--- src/rtl/sig_loader.sv ---
// Signature loader: streams seed_h then h2 words from a valid/ready input into the
// verifier memories, then starts the verifier and reports its completion.
module sig_loader #(
    parameter string    PARAMETER_SET = "L1",
    localparam int      LAMBDA        = (PARAMETER_SET == "L3") ? 192 :
                                        (PARAMETER_SET == "L5") ? 256 : 128,
    localparam int      SEED_WORDS    = LAMBDA / 32,
    localparam int      H2_WORDS      = (2 * LAMBDA) / 32,
    localparam int      SEED_AW       = $clog2(SEED_WORDS),
    localparam int      H2_AW         = $clog2(H2_WORDS)
) (
    input  logic               i_clk,
    input  logic               i_rst,
    input  logic               i_load,
    input  logic [31:0]        i_sig_data,
    input  logic               i_sig_valid,
    output logic               o_sig_ready,
    output logic [31:0]        o_seed_h,
    output logic [SEED_AW-1:0] o_seed_h_addr,
    output logic               o_seed_h_wr_en,
    output logic [31:0]        o_h2,
    output logic [H2_AW-1:0]   o_h2_addr,
    output logic               o_h2_wr_en,
    output logic               o_verify_start,
    input  logic               i_verify_done,
    output logic               o_busy,
    output logic               o_done
);

    // The h2 region is always the larger one, so its address width sizes the counter.
    localparam int                CNT_W     = H2_AW;
    localparam logic [CNT_W-1:0]  SEED_LAST = CNT_W'(SEED_WORDS - 1);
    localparam logic [CNT_W-1:0]  H2_LAST   = CNT_W'(H2_WORDS - 1);

    typedef enum logic [2:0] {
        S_IDLE      = 3'd0,
        S_LOAD_SEED = 3'd1,
        S_LOAD_H2   = 3'd2,
        S_START     = 3'd3,
        S_WAIT_DONE = 3'd4,
        S_DONE      = 3'd5
    } state_t;

    state_t               state_q, state_d;
    logic [CNT_W-1:0]     cnt_q, cnt_d;
    logic [31:0]          seed_data_q, seed_data_d;
    logic [SEED_AW-1:0]   seed_addr_q, seed_addr_d;
    logic                 seed_we_q, seed_we_d;
    logic [31:0]          h2_data_q, h2_data_d;
    logic [H2_AW-1:0]     h2_addr_q, h2_addr_d;
    logic                 h2_we_q, h2_we_d;
    logic                 start_q, start_d;
    logic                 busy_q, busy_d;
    logic                 done_q, done_d;
    logic                 ready_s;
    logic                 xfer_s;

    // Ready is a pure state decode so the upstream sees it without a cycle of lag.
    always_comb begin
        ready_s = 1'b0;
        if ((state_q == S_LOAD_SEED) || (state_q == S_LOAD_H2)) begin
            ready_s = 1'b1;
        end else begin
            ready_s = 1'b0;
        end
    end

    assign xfer_s = i_sig_valid & ready_s;

    // Next-state, counter and write-port computation.
    always_comb begin
        state_d     = state_q;
        cnt_d       = cnt_q;
        seed_data_d = seed_data_q;
        seed_addr_d = seed_addr_q;
        seed_we_d   = 1'b0;
        h2_data_d   = h2_data_q;
        h2_addr_d   = h2_addr_q;
        h2_we_d     = 1'b0;

        case (state_q)
            S_IDLE: begin
                cnt_d = '0;
                if (i_load) begin
                    state_d = S_LOAD_SEED;
                end else begin
                    state_d = S_IDLE;
                end
            end
            S_LOAD_SEED: begin
                if (xfer_s) begin
                    seed_data_d = i_sig_data;
                    seed_addr_d = cnt_q[SEED_AW-1:0];
                    seed_we_d   = 1'b1;
                    if (cnt_q == SEED_LAST) begin
                        cnt_d   = '0;
                        state_d = S_LOAD_H2;
                    end else begin
                        cnt_d   = cnt_q + CNT_W'(1);
                        state_d = S_LOAD_SEED;
                    end
                end else begin
                    state_d = S_LOAD_SEED;
                end
            end
            S_LOAD_H2: begin
                if (xfer_s) begin
                    h2_data_d = i_sig_data;
                    h2_addr_d = cnt_q;
                    h2_we_d   = 1'b1;
                    if (cnt_q == H2_LAST) begin
                        cnt_d   = '0;
                        state_d = S_START;
                    end else begin
                        cnt_d   = cnt_q + CNT_W'(1);
                        state_d = S_LOAD_H2;
                    end
                end else begin
                    state_d = S_LOAD_H2;
                end
            end
            S_START: begin
                state_d = S_WAIT_DONE;
            end
            S_WAIT_DONE: begin
                if (i_verify_done) begin
                    state_d = S_DONE;
                end else begin
                    state_d = S_WAIT_DONE;
                end
            end
            S_DONE: begin
                state_d = S_IDLE;
            end
            default: begin
                state_d = S_IDLE;
                cnt_d   = '0;
            end
        endcase
    end

    // Status flags are registered from the next state so they match the state exactly.
    always_comb begin
        start_d = (state_d == S_START);
        busy_d  = (state_d != S_IDLE);
        done_d  = (state_d == S_DONE);
    end

    // State and output registers.
    always_ff @(posedge i_clk or negedge i_rst) begin
        if (!i_rst) begin
            state_q     <= S_IDLE;
            cnt_q       <= '0;
            seed_data_q <= 32'd0;
            seed_addr_q <= '0;
            seed_we_q   <= 1'b0;
            h2_data_q   <= 32'd0;
            h2_addr_q   <= '0;
            h2_we_q     <= 1'b0;
            start_q     <= 1'b0;
            busy_q      <= 1'b0;
            done_q      <= 1'b0;
        end else begin
            state_q     <= state_d;
            cnt_q       <= cnt_d;
            seed_data_q <= seed_data_d;
            seed_addr_q <= seed_addr_d;
            seed_we_q   <= seed_we_d;
            h2_data_q   <= h2_data_d;
            h2_addr_q   <= h2_addr_d;
            h2_we_q     <= h2_we_d;
            start_q     <= start_d;
            busy_q      <= busy_d;
            done_q      <= done_d;
        end
    end

    assign o_sig_ready    = ready_s;
    assign o_seed_h       = seed_data_q;
    assign o_seed_h_addr  = seed_addr_q;
    assign o_seed_h_wr_en = seed_we_q;
    assign o_h2           = h2_data_q;
    assign o_h2_addr      = h2_addr_q;
    assign o_h2_wr_en     = h2_we_q;
    assign o_verify_start = start_q;
    assign o_busy         = busy_q;
    assign o_done         = done_q;

endmodule
--- config.mk ---
export PLATFORM = asap7
export DESIGN_NAME = sig_loader
export DESIGN_NICKNAME = d
export VERILOG_FILES = /design/src/rtl/sig_loader.sv
export SDC_FILE = /design/constraint.sdc
export NUM_CORES = 1
export LEC_CHECK = 0
export BUFFER_PORTS_ARGS = -buffer_cell BUFx4_ASAP7_75t_R
export CAP_MARGIN = 20
export CORE_UTILIZATION = 30
export CORNER = TC
export CTS_BUF_LIST = BUFx8_ASAP7_75t_R BUFx16f_ASAP7_75t_R
export DETAILED_ROUTE_END_ITERATION = 16
export PLACE_DENSITY_LB_ADDON = 0.3
export RECOVER_POWER = 25
export SLEW_MARGIN = 30
export SYNTH_ARGS = -nofsm -noshare
export SYNTH_HDL_FRONTEND = slang
export SYNTH_SLANG_ARGS = --single-unit
export TNS_END_PERCENT = 1
--- constraint.sdc ---
# times in ps, capacitances in fF
create_clock -name i_clk -period 581 [get_ports i_clk]
set_input_delay 0 -clock i_clk [delete_from_list [all_inputs] [get_ports i_clk]]
set_output_delay 0 -clock i_clk [all_outputs]
set_load 3 [all_outputs]
Word-level counts from Yosys, hierarchy flattened
Cells that the tools add are included.
{ "word_totals": {"romBits": 0, "ram_bits": 0, "ff_bits": 80, "word_cells": 48, "inputBits": 37, "latch_bits": 0, "mem_count": 0} }
{ "classes": {"n_lt_le_gt_ge": 0, "n_bitwise": 2, "n_shift": 0, "eq_ne": 11, "n_mul": 0, "muxes": 16, "add_sub_neg": 1, "n_div": 0, "n_reduce_logical": 7} }
{ "ops": {"columns": ["cell", "n"], "rows": [
  ["$mux W3", 6],
  ["$pmux W3 S5", 1],
  ["$eq A3 B2 Y1 const B", 4],
  ["$eq A3 B3 Y1 const B", 4],
  ["$pmux W3 S3", 1],
  ["$mux W1", 7],
  ["$ne A2 B2 Y1 const B", 2],
  ["$reduce_and A2 Y1", 2],
  ["$add A3 B1 Y3 const B", 1],
  ["$eq A3 B1 Y1 const B", 1],
  ["$logic_not A3 Y1", 1],
  ["$reduce_and A3 Y1", 1],
  ["$reduce_bool A3 Y1", 1],
  ["$reduce_or A3 Y1", 1],
  ["$mux W2", 1],
  ["$and A1 B1 Y1", 1],
  ["$logic_or A1 B1 Y1", 1],
  ["$not A1 Y1", 1]
]} }

Longest topological paths before layout
Gate-level depths: netlist of run 1.
{ "depth": {"ltp_word": 7, "mapped_depth": 7} }

Worst setup path after synthesis of run 1
Ideal clock, no wire load.
{ "synth_timing": {"path_type": "register to register", "startpoint": "register state_q[0]", "endpoint": "register h2_data_q[0], in the netlist o_h2[0]", "path_slack_ps": 324.2, "path_stages_with_launch": 7, "arrival_ps": 238.0, "cell_sequence": "DFFASRHQNx1 INVx2 OR4x2 INVx4 BUFx6f AND2x2 AO21x2"} }
{ "synth_between": {"elab_chain_cells": 5, "elab_cells_between_ends": 6} }
{ "synth_rtl": {"columns": ["item", "line", "source"], "rows": [
  ["from (decl)", "44", "state_t state_q, state_d;"],
  ["from (signal assigned)", "164", "state_q <= state_d;"],
  ["$eq A3 B1 Y1 or $eq A3 B2 Y1 (tied branches)", "61, 81", null],
  ["$logic_or A1 B1 Y1", "61", "if ((state_q == S_LOAD_SEED) || (state_q == S_LOAD_H2)) begin"],
  ["$mux W1", "61", null],
  ["$and A1 B1 Y1", "68", "assign xfer_s = i_sig_valid & ready_s;"],
  ["$reduce_and A2 Y1 (no source line) *", null, null],
  ["to (signal assigned)", "169", "h2_data_q <= h2_data_d;"],
  ["to (decl)", "49", "logic [31:0] h2_data_q, h2_data_d;"]
]} }
Every way passes the cells marked *; elsewhere a longest branch is shown, timed or not.
A chain may end at the register's enable or synchronous reset.

Worst setup path after layout of run 1
{ "layout_timing": {"startpoint": "register state_q[2]", "endpoint": "register state_q[0]"} }
{ "layout_between": {"elab_chain_cells": 6, "elab_cells_between_ends": 11} }
{ "layout_rtl": {"columns": ["item", "line", "source"], "rows": [
  ["$eq A3 B1 Y1 or $eq A3 B2 Y1 (tied branches)", "61, 81", null],
  ["$logic_or A1 B1 Y1", "61", null],
  ["$mux W1", "61", null],
  ["$and A1 B1 Y1", "68", null],
  ["$mux W3 (on tied branches)", "107, 91", null],
  ["$pmux W3 S5 *", "81", "case (state_q)"],
  ["via state_d[0]", "44", null]
]} }
The timed path passes the listed nets; every way through them passes the cells marked *.

==> metrics.md, run 1 <==
| Metric | Value |
|---|---|
| Fillers | `between 800 and 900` |
| WP buf/inv | `2` |
| Hold Crit Class | `in2reg` |
| Cts bufs inserted | `9` |
| DIE WIDTH | `approximately 15 µm` |
| DR vias | `about 3,900` |
| Post-detailed-routing wire length | `approximately 1100 µm` |
| WS Path Type | `reg2reg` |
| Diode count | `0` |
| Port Buf Inserts | `~110` |
| Max incr delay on CP | `approximately 100 ps` |
| Synth unique cells | `29` |
| CP max FO | `42` |
| Crit path cell chain | `INVx1 -> OR4x2 -> INVx4 -> AO21x1 -> AO32x1` |
| Mapped cell area | `roughly 53 µm²` |
| Starting Density | `0.303` |
| M2 Routed Length | `approximately 440 µm` |
| Clock latency on the worst-skew pair | `54 ps` |
| Violated checks | `slew limit` |
| Final setup fails | `0` |
| Critical path's top delay family | `buffers and inverters` |
| TritonCTS clock tree | `done` |
| Post-layout util | `0.432` |
| Final period util | `0.713` |
| Max-cap viol count | `0` |
| PostCTS Resize Cnt | `0` |
| Maximum VDD drop | `between 2 and 2.5 mV` |
| Sequential element share of the synthesized area | `0.569` |
| DR WL/cell | `around 1.6 µm` |
| Commonest non-fill, non-tap cell in the layout | `BUFx4` |
| Site row count | `~50` |
| CP startpoint kind | `flop` |
| CTS H-tree lvls | `3` |
| Fin Clk Skew | `3.17 ps` |
| Syn. warnings | `1` |
| Worst setup EP type | `flop` |
| Chip height | `around 15 µm` |
| Clk slew on worst S/H paths | `17 ps` |
| Core footprint | `176 µm²` |
| Worst hold stages | `4` |
| RR Endpoint | `state_q[0]$_DFF_PN0_` |
| Clock root cell | `BUFx8` |
| Data arrival, critical path | `452 ps` |
| Cells after Synth | `between 300 and 400` |
| Antenna-violating nets left | `0` |
| Crit-path slowest cell | `OR4x2` |
| Min Hold Slack | `4.38 ps` |
| CTS Buffer Depth | `2` |
| Total gr overflow | `0` |
| Actual slew at the worst max-slew pin | `between 300 and 400 ps` |
| R2R Path Start | `state_q[2]$_DFF_PN0_` |
| F_max | `2420 MHz` |
| Share of cells above drive strength 1 | `0.458` |
| Synthesized area per cell | `0.146 µm²` |
| WP data required | `619 ps` |
| R2r worst-path depth | `5` |
| Nets | `~650` |
| Final setup TNS | `0 ps` |
| Status | `finished, violations left` |
| Final hold violations | `0` |
| Drt drc | `0` |
| HPWL Detailed | `approximately 760 µm` |
| Gpl congestion | `between 0.5 and 0.6` |
| Leakage | `56.0 nW` |
| Ports | `around 110` |
| Iteration-0 DRC count of the detailed router | `62` |
| Synthesis-stage register bit count | `80` |
| Hold wc startpoint | `i_verify_done` |
| Min Tclk post-route | `414 ps` |
| Most frequent cells in the layout | `110 x BUFx4, 80 x INVx1, 80 x DFFASRHQNx1, 80 x TIEHIx1, 67 x BUFx2` |
| Router iterations before antenna repair | `3` |
| Power density over cell area | `~11,000 nW/µm²` |
| TritonCTS Sinks | `80` |
| Slew Limit Fails | `between 80 and 90` |
| GRT Resource Usage Total | `0.0608` |
| First-pass GRT wire length | `about 1800 µm` |
| Vias in the first global route | `~4,000` |
| Worst Hold End | `o_done$_DFF_PN0_` |
| Max-slew headroom | `-0.141` |
| Routed length on M4 | `around 100 µm` |
| Pre-CTS setup slack | `between 150 and 200 ps` |
| Drt via density | `roughly 5.5` |
| Setup ws final | `approximately 170 ps` |
| RSZ-0062 raised after global routing | `false` |
| Area growth from synthesis to layout | `42.4%` |
| M3 WL post-DR | `about 520 µm` |
| Die area | `235 µm²` |
| Reg-to-reg slack, setup | `about 170 ps` |
| Largest net degree at the start of global routing | `81` |
## routing by layer
metal	GRT usage	part of all wire
M7	0	0
M6	0	0
M5	0.0276	0.058
M4	0.0240	0.090
M3	0.116	0.46
M2	0.133	0.39
## logic make-up (layout without fill, tap and decap cells)
group / after synthesis / in the layout / synth area share
fa+ha+maj: 1 / 1 / 0.00246
compound gates: 84 / 84 / 0.156
flops: 80 / 80 / 0.569
other cells: 1 / 80 / 0.000820
buf+inv: 103 / 278 / 0.110
simple gates: 97 / 97 / 0.163
## Yosys cell counts, drive strengths merged
master	n	share of area
AOI21	1	0.0022
AND5	3	0.0066
OR5	1	0.0022
OR3	3	0.0049
DFFASRHQN	80	0.57
AO32	2	0.0044
OA211	1	0.0022
AO221	1	0.0027
NOR2	34	0.056
MAJ	1	0.0025
AND3	7	0.011
NAND2	6	0.0098
AO31	1	0.0044
OR2	2	0.0033
AND2	37	0.061
INV	83	0.069
AND4	2	0.0038
TIEHI	1	0.00082
OA21	12	0.023
AO21	66	0.12
OR4	2	0.0041
BUF	20	0.040
## flip-flops by register name, summed over array words and instances, names as in the netlist
name            count
o_h2               32
o_seed_h           32
o_busy              1
o_done              1
state_q             3
o_h2_wr_en          1
o_seed_h_addr       2
cnt_q               3
o_verify_start      1
o_h2_addr           3
o_seed_h_wr_en      1
## through the flow
stage               power, mW  instance area [µm²]  instances
detailed placement      0.687                 69.0        636
global placement        0.685                 69.0        636
finish                  0.809                 75.9        718
floorplan               0.540                 56.8        445
global route            0.842                 75.9        718
CTS                     0.817                 76.0        718
## layout make-up
cell class	instances	area [µm²]	area share
sequential	80	30.3	0.399
multi-input combinational	182	17.1	0.225
timing repair buffer	179	16.3	0.214
inverter	83	3.70	0.0488
tie	80	3.50	0.0461
tap	98	2.86	0.0376
clock buffer	10	1.75	0.0230
clock inverter	6	0.408	0.00538
## where the power goes
group          internal, mW  switching, mW
clock                0.0618         0.0587
sequential            0.255         0.0411
combinational         0.207          0.186
## how the worst max path moves through the flow
stage | startpoint | endpoint | slack [ps] | depth (start not counted)
2_1_floorplan | state_q[0]$_DFF_PN0_ | o_h2[0]$_DFFE_PN0P_ | 324 | 6
3_3_place_gp | state_q[2]$_DFF_PN0_ | state_q[0]$_DFF_PN0_ | 177 | 5
3_5_place_dp | state_q[2]$_DFF_PN0_ | state_q[0]$_DFF_PN0_ | 171 | 5
4_1_cts | state_q[2]$_DFF_PN0_ | state_q[0]$_DFF_PN0_ | 170 | 5
5_1_grt | state_q[2]$_DFF_PN0_ | state_q[0]$_DFF_PN0_ | 148 | 5
6_report | state_q[2]$_DFF_PN0_ | state_q[0]$_DFF_PN0_ | 167 | 5
## what timing repair did
action | 4_1_cts | 5_1_grt
endpoints found under the hold margin | 145 | 0
setup buffers | 0 | 0
hold buffers | 66 | 0
## worst min-delay path, delay by kind of cell
family,cells,cell delay [ps]
buf+inv,3,57
simple gates,1,16
Power figures use the tool's default switching activity.
==> run 2: changes to the inputs <==
--- a/config.mk
+++ b/config.mk
@@ -5,6 +5,7 @@
 export SDC_FILE = /design/constraint.sdc
 export NUM_CORES = 1
 export LEC_CHECK = 0
+export ABC_AREA = 1
 export BUFFER_PORTS_ARGS = -buffer_cell BUFx4_ASAP7_75t_R
 export CAP_MARGIN = 20
 export CORE_UTILIZATION = 30
==> constraint.sdc (replaced) <==
# times in ps, capacitances in fF
create_clock -name i_clk -period 403 [get_ports i_clk]
set_input_delay 0 -clock i_clk [delete_from_list [all_inputs] [get_ports i_clk]]
set_output_delay 0 -clock i_clk [all_outputs]
set_load 3 [all_outputs]
==> run 2 against run 1 <==
The run still ends with slew limit unresolved. Critical endpoint is now o_h2[18]$_DFFE_PN0P_. Worst setup slack got worse by 54 ps. Power rose by 50%. Critical path depth did not move. Synthesized cell count decreased by 0.27%. Cell count fell by 0.14%.
==> metrics.md, run 2 <==
| Metric | Value |
|---|---|
| Ports | `roughly 110` |
| Switching share of power | `0.385` |
| P_sw | `between 400 and 500 µW` |
| Most frequent cells in the layout | `110 x BUFx4, 88 x INVx1, 80 x DFFASRHQNx1, 80 x TIEHIx1, 69 x BUFx2` |
| Data arrival, critical path | `between 300 and 400 ps` |
| Cts bufs inserted | `9` |
| Logic pwr share | `0.505` |
| Maximum VDD drop | `a little under 4 mV` |
| Area leader, netlist | `DFFASRHQNx1` |
| R2R Path Start | `state_q[2]$_DFF_PN0_` |
| Reg-to-reg slack, setup | `about 110 ps` |
| Hold Crit Class | `in2reg` |
| Fin Clk Skew | `approximately 2.8 ps` |
| Async S/R FF share, synth | `1.00` |
| Post-layout util | `0.442` |
| Gpl congestion | `between 0.5 and 0.6` |
| Actual slew at the worst max-slew pin | `~350 ps` |
| Setup crit end | `o_h2[18]$_DFFE_PN0P_` |
| RSZ-0062 raised after global routing | `false` |
| First-pass GRT wire length | `between 1500 and 2000 µm` |
| Clk slew on worst S/H paths | `between 15 and 20 ps` |
| CP max FO | `22` |
| Violated checks | `slew limit` |
| Diode count | `0` |
| Mapped cell area | `between 50 and 60 µm²` |
| Area growth from synthesis to layout | `43.9%` |
| Clock latency on the worst-skew pair | `~54 ps` |
| Critical Path Start | `state_q[2]$_DFF_PN0_` |
| CP startpoint kind | `flop` |
| Core footprint | `roughly 170 µm²` |
| Sequential power share | `0.357` |
| Main area contributors after synthesis | `DFFASRHQNx1 58%, AO21x1 11%, NOR2x1 7.7%` |
| CTS Buffer Depth | `2` |
| Site row count | `48` |
| Largest net degree at the start of global routing | `a little under 80` |
| RR Endpoint | `o_h2[18]$_DFFE_PN0P_` |
| # Post-CTS Setup Buffers | `0` |
| Clk pwr share | `0.137` |
| DR WL/cell | `about 1.6 µm` |
| WP data required | `440 ps` |
| GRT Resource Usage Total | `0.0639` |
| Final setup TNS | `0 ps` |
| Final hold violations | `0` |
| Router iterations before antenna repair | `3` |
| HPWL Detailed | `approximately 780 µm` |
| Synthesis-stage register bit count | `80` |
| Clock root cell | `BUFx8` |
| Syn. warnings | `1` |
| CTS H-tree lvls | `3` |
| Max-slew headroom | `-0.0930` |
| DIE WIDTH | `15.2 µm` |
| Most frequent cell after synthesis | `INVx1` |
| Hold wc startpoint | `i_sig_data[9]` |
| Cells after Synth | `about 370` |
| Iteration-0 DRC count of the detailed router | `87` |
| Starting Density | `0.307` |
| Hold buffers post-CTS | `just under 70` |
| Post-detailed-routing wire length | `roughly 1200 µm` |
| Port Buf Inserts | `approximately 110` |
| Drt drc | `0` |
| Min Tclk post-route | `between 200 and 300 ps` |
| Total gr overflow | `0` |
| F_max | `roughly 3500 MHz` |
| Power density over cell area | `approximately 16,000 nW/µm²` |
| Status | `finished, violations left` |
| Slew Limit Fails | `77` |
| TritonCTS clock tree | `done` |
| Most common library cells after synthesis | `87 x INVx1, 80 x DFFASRHQNx1, 68 x AO21x1` |
| Max-cap viol count | `0` |
| Final period util | `0.719` |
| Nets | `approximately 650` |
| Synth unique cells | `20` |
| WS Path Type | `reg2reg` |
| Commonest non-fill, non-tap cell in the layout | `BUFx4` |
| Die area | `232 µm²` |
| Vias in the first global route | `slightly above 4,000` |
| Most used DFF post-synth | `DFFASRHQNx1` |
| Sequential element share of the synthesized area | `0.579` |
| R2r worst-path depth | `5` |
| Worst setup EP type | `flop` |
| Top-area cell type share of the netlist area | `0.579` |
| Share of cells above drive strength 1 | `0.337` |
| TritonCTS Sinks | `80` |
| DR vias | `between 3,000 and 4,000` |
| Internal Dissipation | `approximately 750 µW` |
| Leakage | `53.2 nW` |
| Antenna-violating nets left | `0` |
| Synthesized area per cell | `roughly 0.14 µm²` |
| Chip height | `between 15 and 20 µm` |
| Final setup fails | `0` |
| PostCTS Resize Cnt | `0` |
| Drt via density | `5.52` |
==> run 2: kinds of logic (layout without fill, tap and decap cells) <==
kind of cell / after synthesis / count (layout) / synth area share
buf+inv: 108 / 285 / 0.109
compound gates: 82 / 82 / 0.145
flops: 80 / 80 / 0.579
other cells: 1 / 80 / 0.000834
simple gates: 94 / 94 / 0.166
==> run 2: worst min path at each step <==
stage,end,depth (start not counted)
6_report,o_h2[9]$_DFFE_PN0P_,4
5_1_grt,o_h2[19]$_DFFE_PN0P_,4
4_1_cts,o_h2[7]$_DFFE_PN0P_,4
3_5_place_dp,o_seed_h[30]$_DFFE_PN0P_,2
3_3_place_gp,o_seed_h[20]$_DFFE_PN0P_,2
2_1_floorplan,cnt_q[0]$_DFFE_PN0P_,0
==> run 2: power by group through the flow <==
stage / sequential, mW / combinational (mW) / clock (mW)
2_1_floorplan: 0.422 / 0.410 / 0
3_3_place_gp: 0.438 / 0.603 / 0
3_5_place_dp: 0.439 / 0.608 / 0
4_1_cts: 0.434 / 0.621 / 0.171
5_1_grt: 0.440 / 0.644 / 0.178
6_report: 0.434 / 0.614 / 0.167
==> run 2: layout make-up <==
cell class	instances	area, µm²
Inverter	87	3.81
Fill cell	855	95.3
Clock buffer	9	1.57
Timing Repair Buffer	182	16.6
Clock inverter	7	0.467
Tie cell	80	3.50
Multi-Input combinational cell	176	16.3
Sequential cell	80	30.3
Tap cell	96	2.80
==> run 2: worst max-delay path: stages (launching register included) <==
cell and delay, ps:
DFFASRHQNx1 94, NAND2x2 35, NOR2x2 19, NAND2x2 52, BUFx6f 43, AO21x1 23
==> run 2: stage by stage <==
stage / worst slack, ps / hold WS [ps] / instances / area (µm²) / power (mW)
finish: 113 / 4.09 / 717 / 75.4 / 1.21
global route: 99.9 / 0.685 / 717 / 75.4 / 1.26
CTS: 110 / 1.89 / 717 / 75.5 / 1.23
detailed placement: 113 / 33.4 / 633 / 68.5 / 1.05
global placement: 119 / 33.5 / 633 / 68.5 / 1.04
floorplan: 186 / -21.2 / 444 / 55.9 / 0.833
==> run 2: layer usage <==
layer  up-vias  wire length, µm  global-route usage  share of wire
M2        2109              405               0.125           0.35
M7           -                0                   0              0
M5           0               54              0.0241          0.046
M6           0                0                   0              0
M1        1527                -                   -              -
M3         248              579               0.132           0.50
M4          72              127              0.0319           0.11
==> run 3: changes to the inputs <==
--- a/config.mk
+++ b/config.mk
@@ -5,7 +5,7 @@
 export SDC_FILE = /design/constraint.sdc
 export NUM_CORES = 1
 export LEC_CHECK = 0
-export ABC_AREA = 1
+export ABC_AREA = 0
 export BUFFER_PORTS_ARGS = -buffer_cell BUFx4_ASAP7_75t_R
 export CAP_MARGIN = 20
 export CORE_UTILIZATION = 30
==> constraint.sdc (replaced) <==
# times in ps, capacitances in fF
create_clock -name i_clk -period 260 [get_ports i_clk]
set_input_delay 0 -clock i_clk [delete_from_list [all_inputs] [get_ports i_clk]]
set_output_delay 0 -clock i_clk [all_outputs]
set_load 3 [all_outputs]
==> run 3 against run 2 <==
Largest cell class unchanged. Die area rose by 1.5%. Non-clock buffer count rose by 9. Clock power rose by 63%. Sequential cell count did not move. Sequential power rose by 50%. Hold slack improved by 0.93 ps. Combinational power rose by 50%. Global-route usage barely moved. The flow still finishes with violations (slew limit).
==> metrics.md, run 3 (synthesis results as in run 1) <==
| Metric | Value |
|---|---|
| Iteration-0 DRC count of the detailed router | `146` |
| WS Path Type | `reg2out` |
| Status | `finished, violations left` |
| Clock root cell | `BUFx8` |
| Critical path's top delay family | `buffers and inverters` |
| Gpl congestion | `around 0.54` |
| Fin Clk Skew | `3.06 ps` |
| Maximum VDD drop | `roughly 4.8 mV` |
| DIE WIDTH | `15.3 µm` |
| Drt via density | `around 5.6` |
| Max-slew headroom | `-0.182` |
| TritonCTS Sinks | `80` |
| Cts bufs inserted | `9` |
| Clock latency on the worst-skew pair | `54 ps` |
| GRT Resource Usage Total | `0.0635` |
| Clk slew on worst S/H paths | `17 ps` |
| Share of cells above drive strength 1 | `0.468` |
| Nets | `664` |
| Total gr overflow | `0` |
| F_max | `4040 MHz` |
| Power Total | `around 1.8 mW` |
| Ports | `approximately 110` |
| Core footprint | `176 µm²` |
| Crit path cell chain | `BUFx3 -> INVx2 -> AND2x2 -> OA21x2 -> BUFx4` |
| Final hold violations | `0` |
| DR WL/cell | `around 1.6 µm` |
| HPWL Detailed | `~810 µm` |
| Antenna-violating nets left | `0` |
| Worst setup EP type | `output port` |
| RSZ-0062 raised after global routing | `false` |
| Min Tclk post-route | `about 250 ps` |
| Final setup TNS | `0 ps` |
| Drt drc | `0` |
| Diode count | `0` |
| Fillers | `896` |
| CP max FO | `10` |
| Chip height | `between 15 and 20 µm` |
| Final setup fails | `0` |
| CP startpoint kind | `flop` |
| Vias in the first global route | `4,097` |
| Router iterations before antenna repair | `2` |
| Data arrival, critical path | `248 ps` |
| Commonest non-fill, non-tap cell in the layout | `BUFx4` |
| Max-cap viol count | `0` |
| TritonCTS clock tree | `done` |
| DR vias | `4,117` |
| WP data required | `260 ps` |
| Max incr delay on CP | `approximately 60 ps` |
| Most frequent cells in the layout | `110 x BUFx4, 80 x INVx1, 80 x DFFASRHQNx1, 80 x TIEHIx1, 69 x BUFx2` |
| Site row count | `about 50` |
| Area growth from synthesis to layout | `45.4%` |
| First-pass GRT wire length | `around 1900 µm` |
| Port Buf Inserts | `about 110` |
| Placed cell areas | `slightly above 70 µm²` |
| Starting Density | `0.303` |
| Power density over cell area | `approximately 24,000 nW/µm²` |
| Largest net degree at the start of global routing | `a little over 80` |
| Post-layout util | `0.441` |
| WP buf/inv | `3` |
| Leakage | `59.3 nW` |
| Violated checks | `slew limit` |
| Slew Limit Fails | `between 80 and 90` |
| Post-detailed-routing wire length | `about 1200 µm` |
| Final period util | `0.952` |
| # Post-CTS Setup Buffers | `0` |
| CTS H-tree lvls | `3` |
| Die area | `~240 µm²` |
| Post-route design area | `roughly 78 µm²` |
| Actual slew at the worst max-slew pin | `about 380 ps` |
| Post-route insts no fill | `730` |
| CTS Buffer Depth | `2` |
| Hold Crit Class | `in2reg` |
| Crit-path slowest cell | `DFFASRHQNx1` |
| Inst Count DP | `between 600 and 700` |
-- run 3: cell types whose count changed in the layout (fill, tap and decap cells not counted), sizes merged, moves of 3 or more --
cell / change
AND2: +33
AO21: -4
AND3: -25
INV: -5
AND5: +3
NOR2: -14
BUF: +10
OAI21: -3
OA21: +12
AOI21: -7
-- run 3: report_power, final --
| part | switching, mW | internal (mW) | total, mW |
|---|---|---|---|
| Combinational | 0.435 | 0.483 | 0.918 |
| Sequential | 0.0809 | 0.569 | 0.650 |
| Clock | 0.133 | 0.139 | 0.272 |
| Total | 0.649 | 1.19 | 1.84 |
-- run 3: per-stage QoR --
| step | setup WS (ps) | hold slack (ps) |
|---|---|---|
| 2_1_floorplan | 3.15 | -21.2 |
| 3_3_place_gp | 24.3 | 29.4 |
| 3_5_place_dp | 21.4 | 29.8 |
| 4_1_cts | 12.5 | 0.663 |
| 5_1_grt | 5.38 | 2.99 |
| 6_report | 12.5 | 5.02 |
-- run 3: path summary, 6_finish.rpt --
path,startpoint,end,slack (ps),cells past startpoint
worst min-delay path,i_verify_done,o_done$_DFF_PN0_,5,4
min in group asynchronous,i_rst,o_h2[3]$_DFFE_PN0P_,49,3
worst min register to register,o_h2_addr[2]$_DFFE_PN0P_,o_h2_addr[2]$_DFFE_PN0P_,72,2
worst max-delay path,state_q[1]$_DFF_PN0_,o_sig_ready,12,5
worst max register to register,state_q[2]$_DFF_PN0_,cnt_q[0]$_DFFE_PN0P_,16,5
max in group asynchronous,i_rst,o_seed_h[3]$_DFFE_PN0P_,99,4
-- run 3: repair_timing --
item                                   in CTS  in global routing
endpoints found under the hold margin     145                  1
setup endpoints to repair                   1                  0
hold buffers                               67                  1
gates resized for setup                     1                  0
-- run 3: final cells by class --
type	count	area, µm²	area share
Sequential cell	80	30.3	0.391
Inverter	83	3.72	0.0480
Tie cell	80	3.50	0.0451
Clock inverter	6	0.423	0.00546
Timing Repair Buffer	191	17.8	0.230
Multi-Input combinational cell	182	17.1	0.221
Clock buffer	10	1.75	0.0226
Tap cell	98	2.86	0.0369
-- run 3: worst reg2reg max path, stage delays in order, from the launching register on --
cell         delay, ps
DFFASRHQNx1         59
BUFx3               33
AND4x1              49
BUFx24              39
OA21x2              31
OR3x1               15
-- run 3: per-layer routing --
metal,wire (µm),up-vias,global-route usage
M4,127,68,0.0269
M5,63,0,0.0267
M1,-,1562,-
M2,438,2236,0.137
M6,0,0,0
M3,540,251,0.122
M7,0,-,0
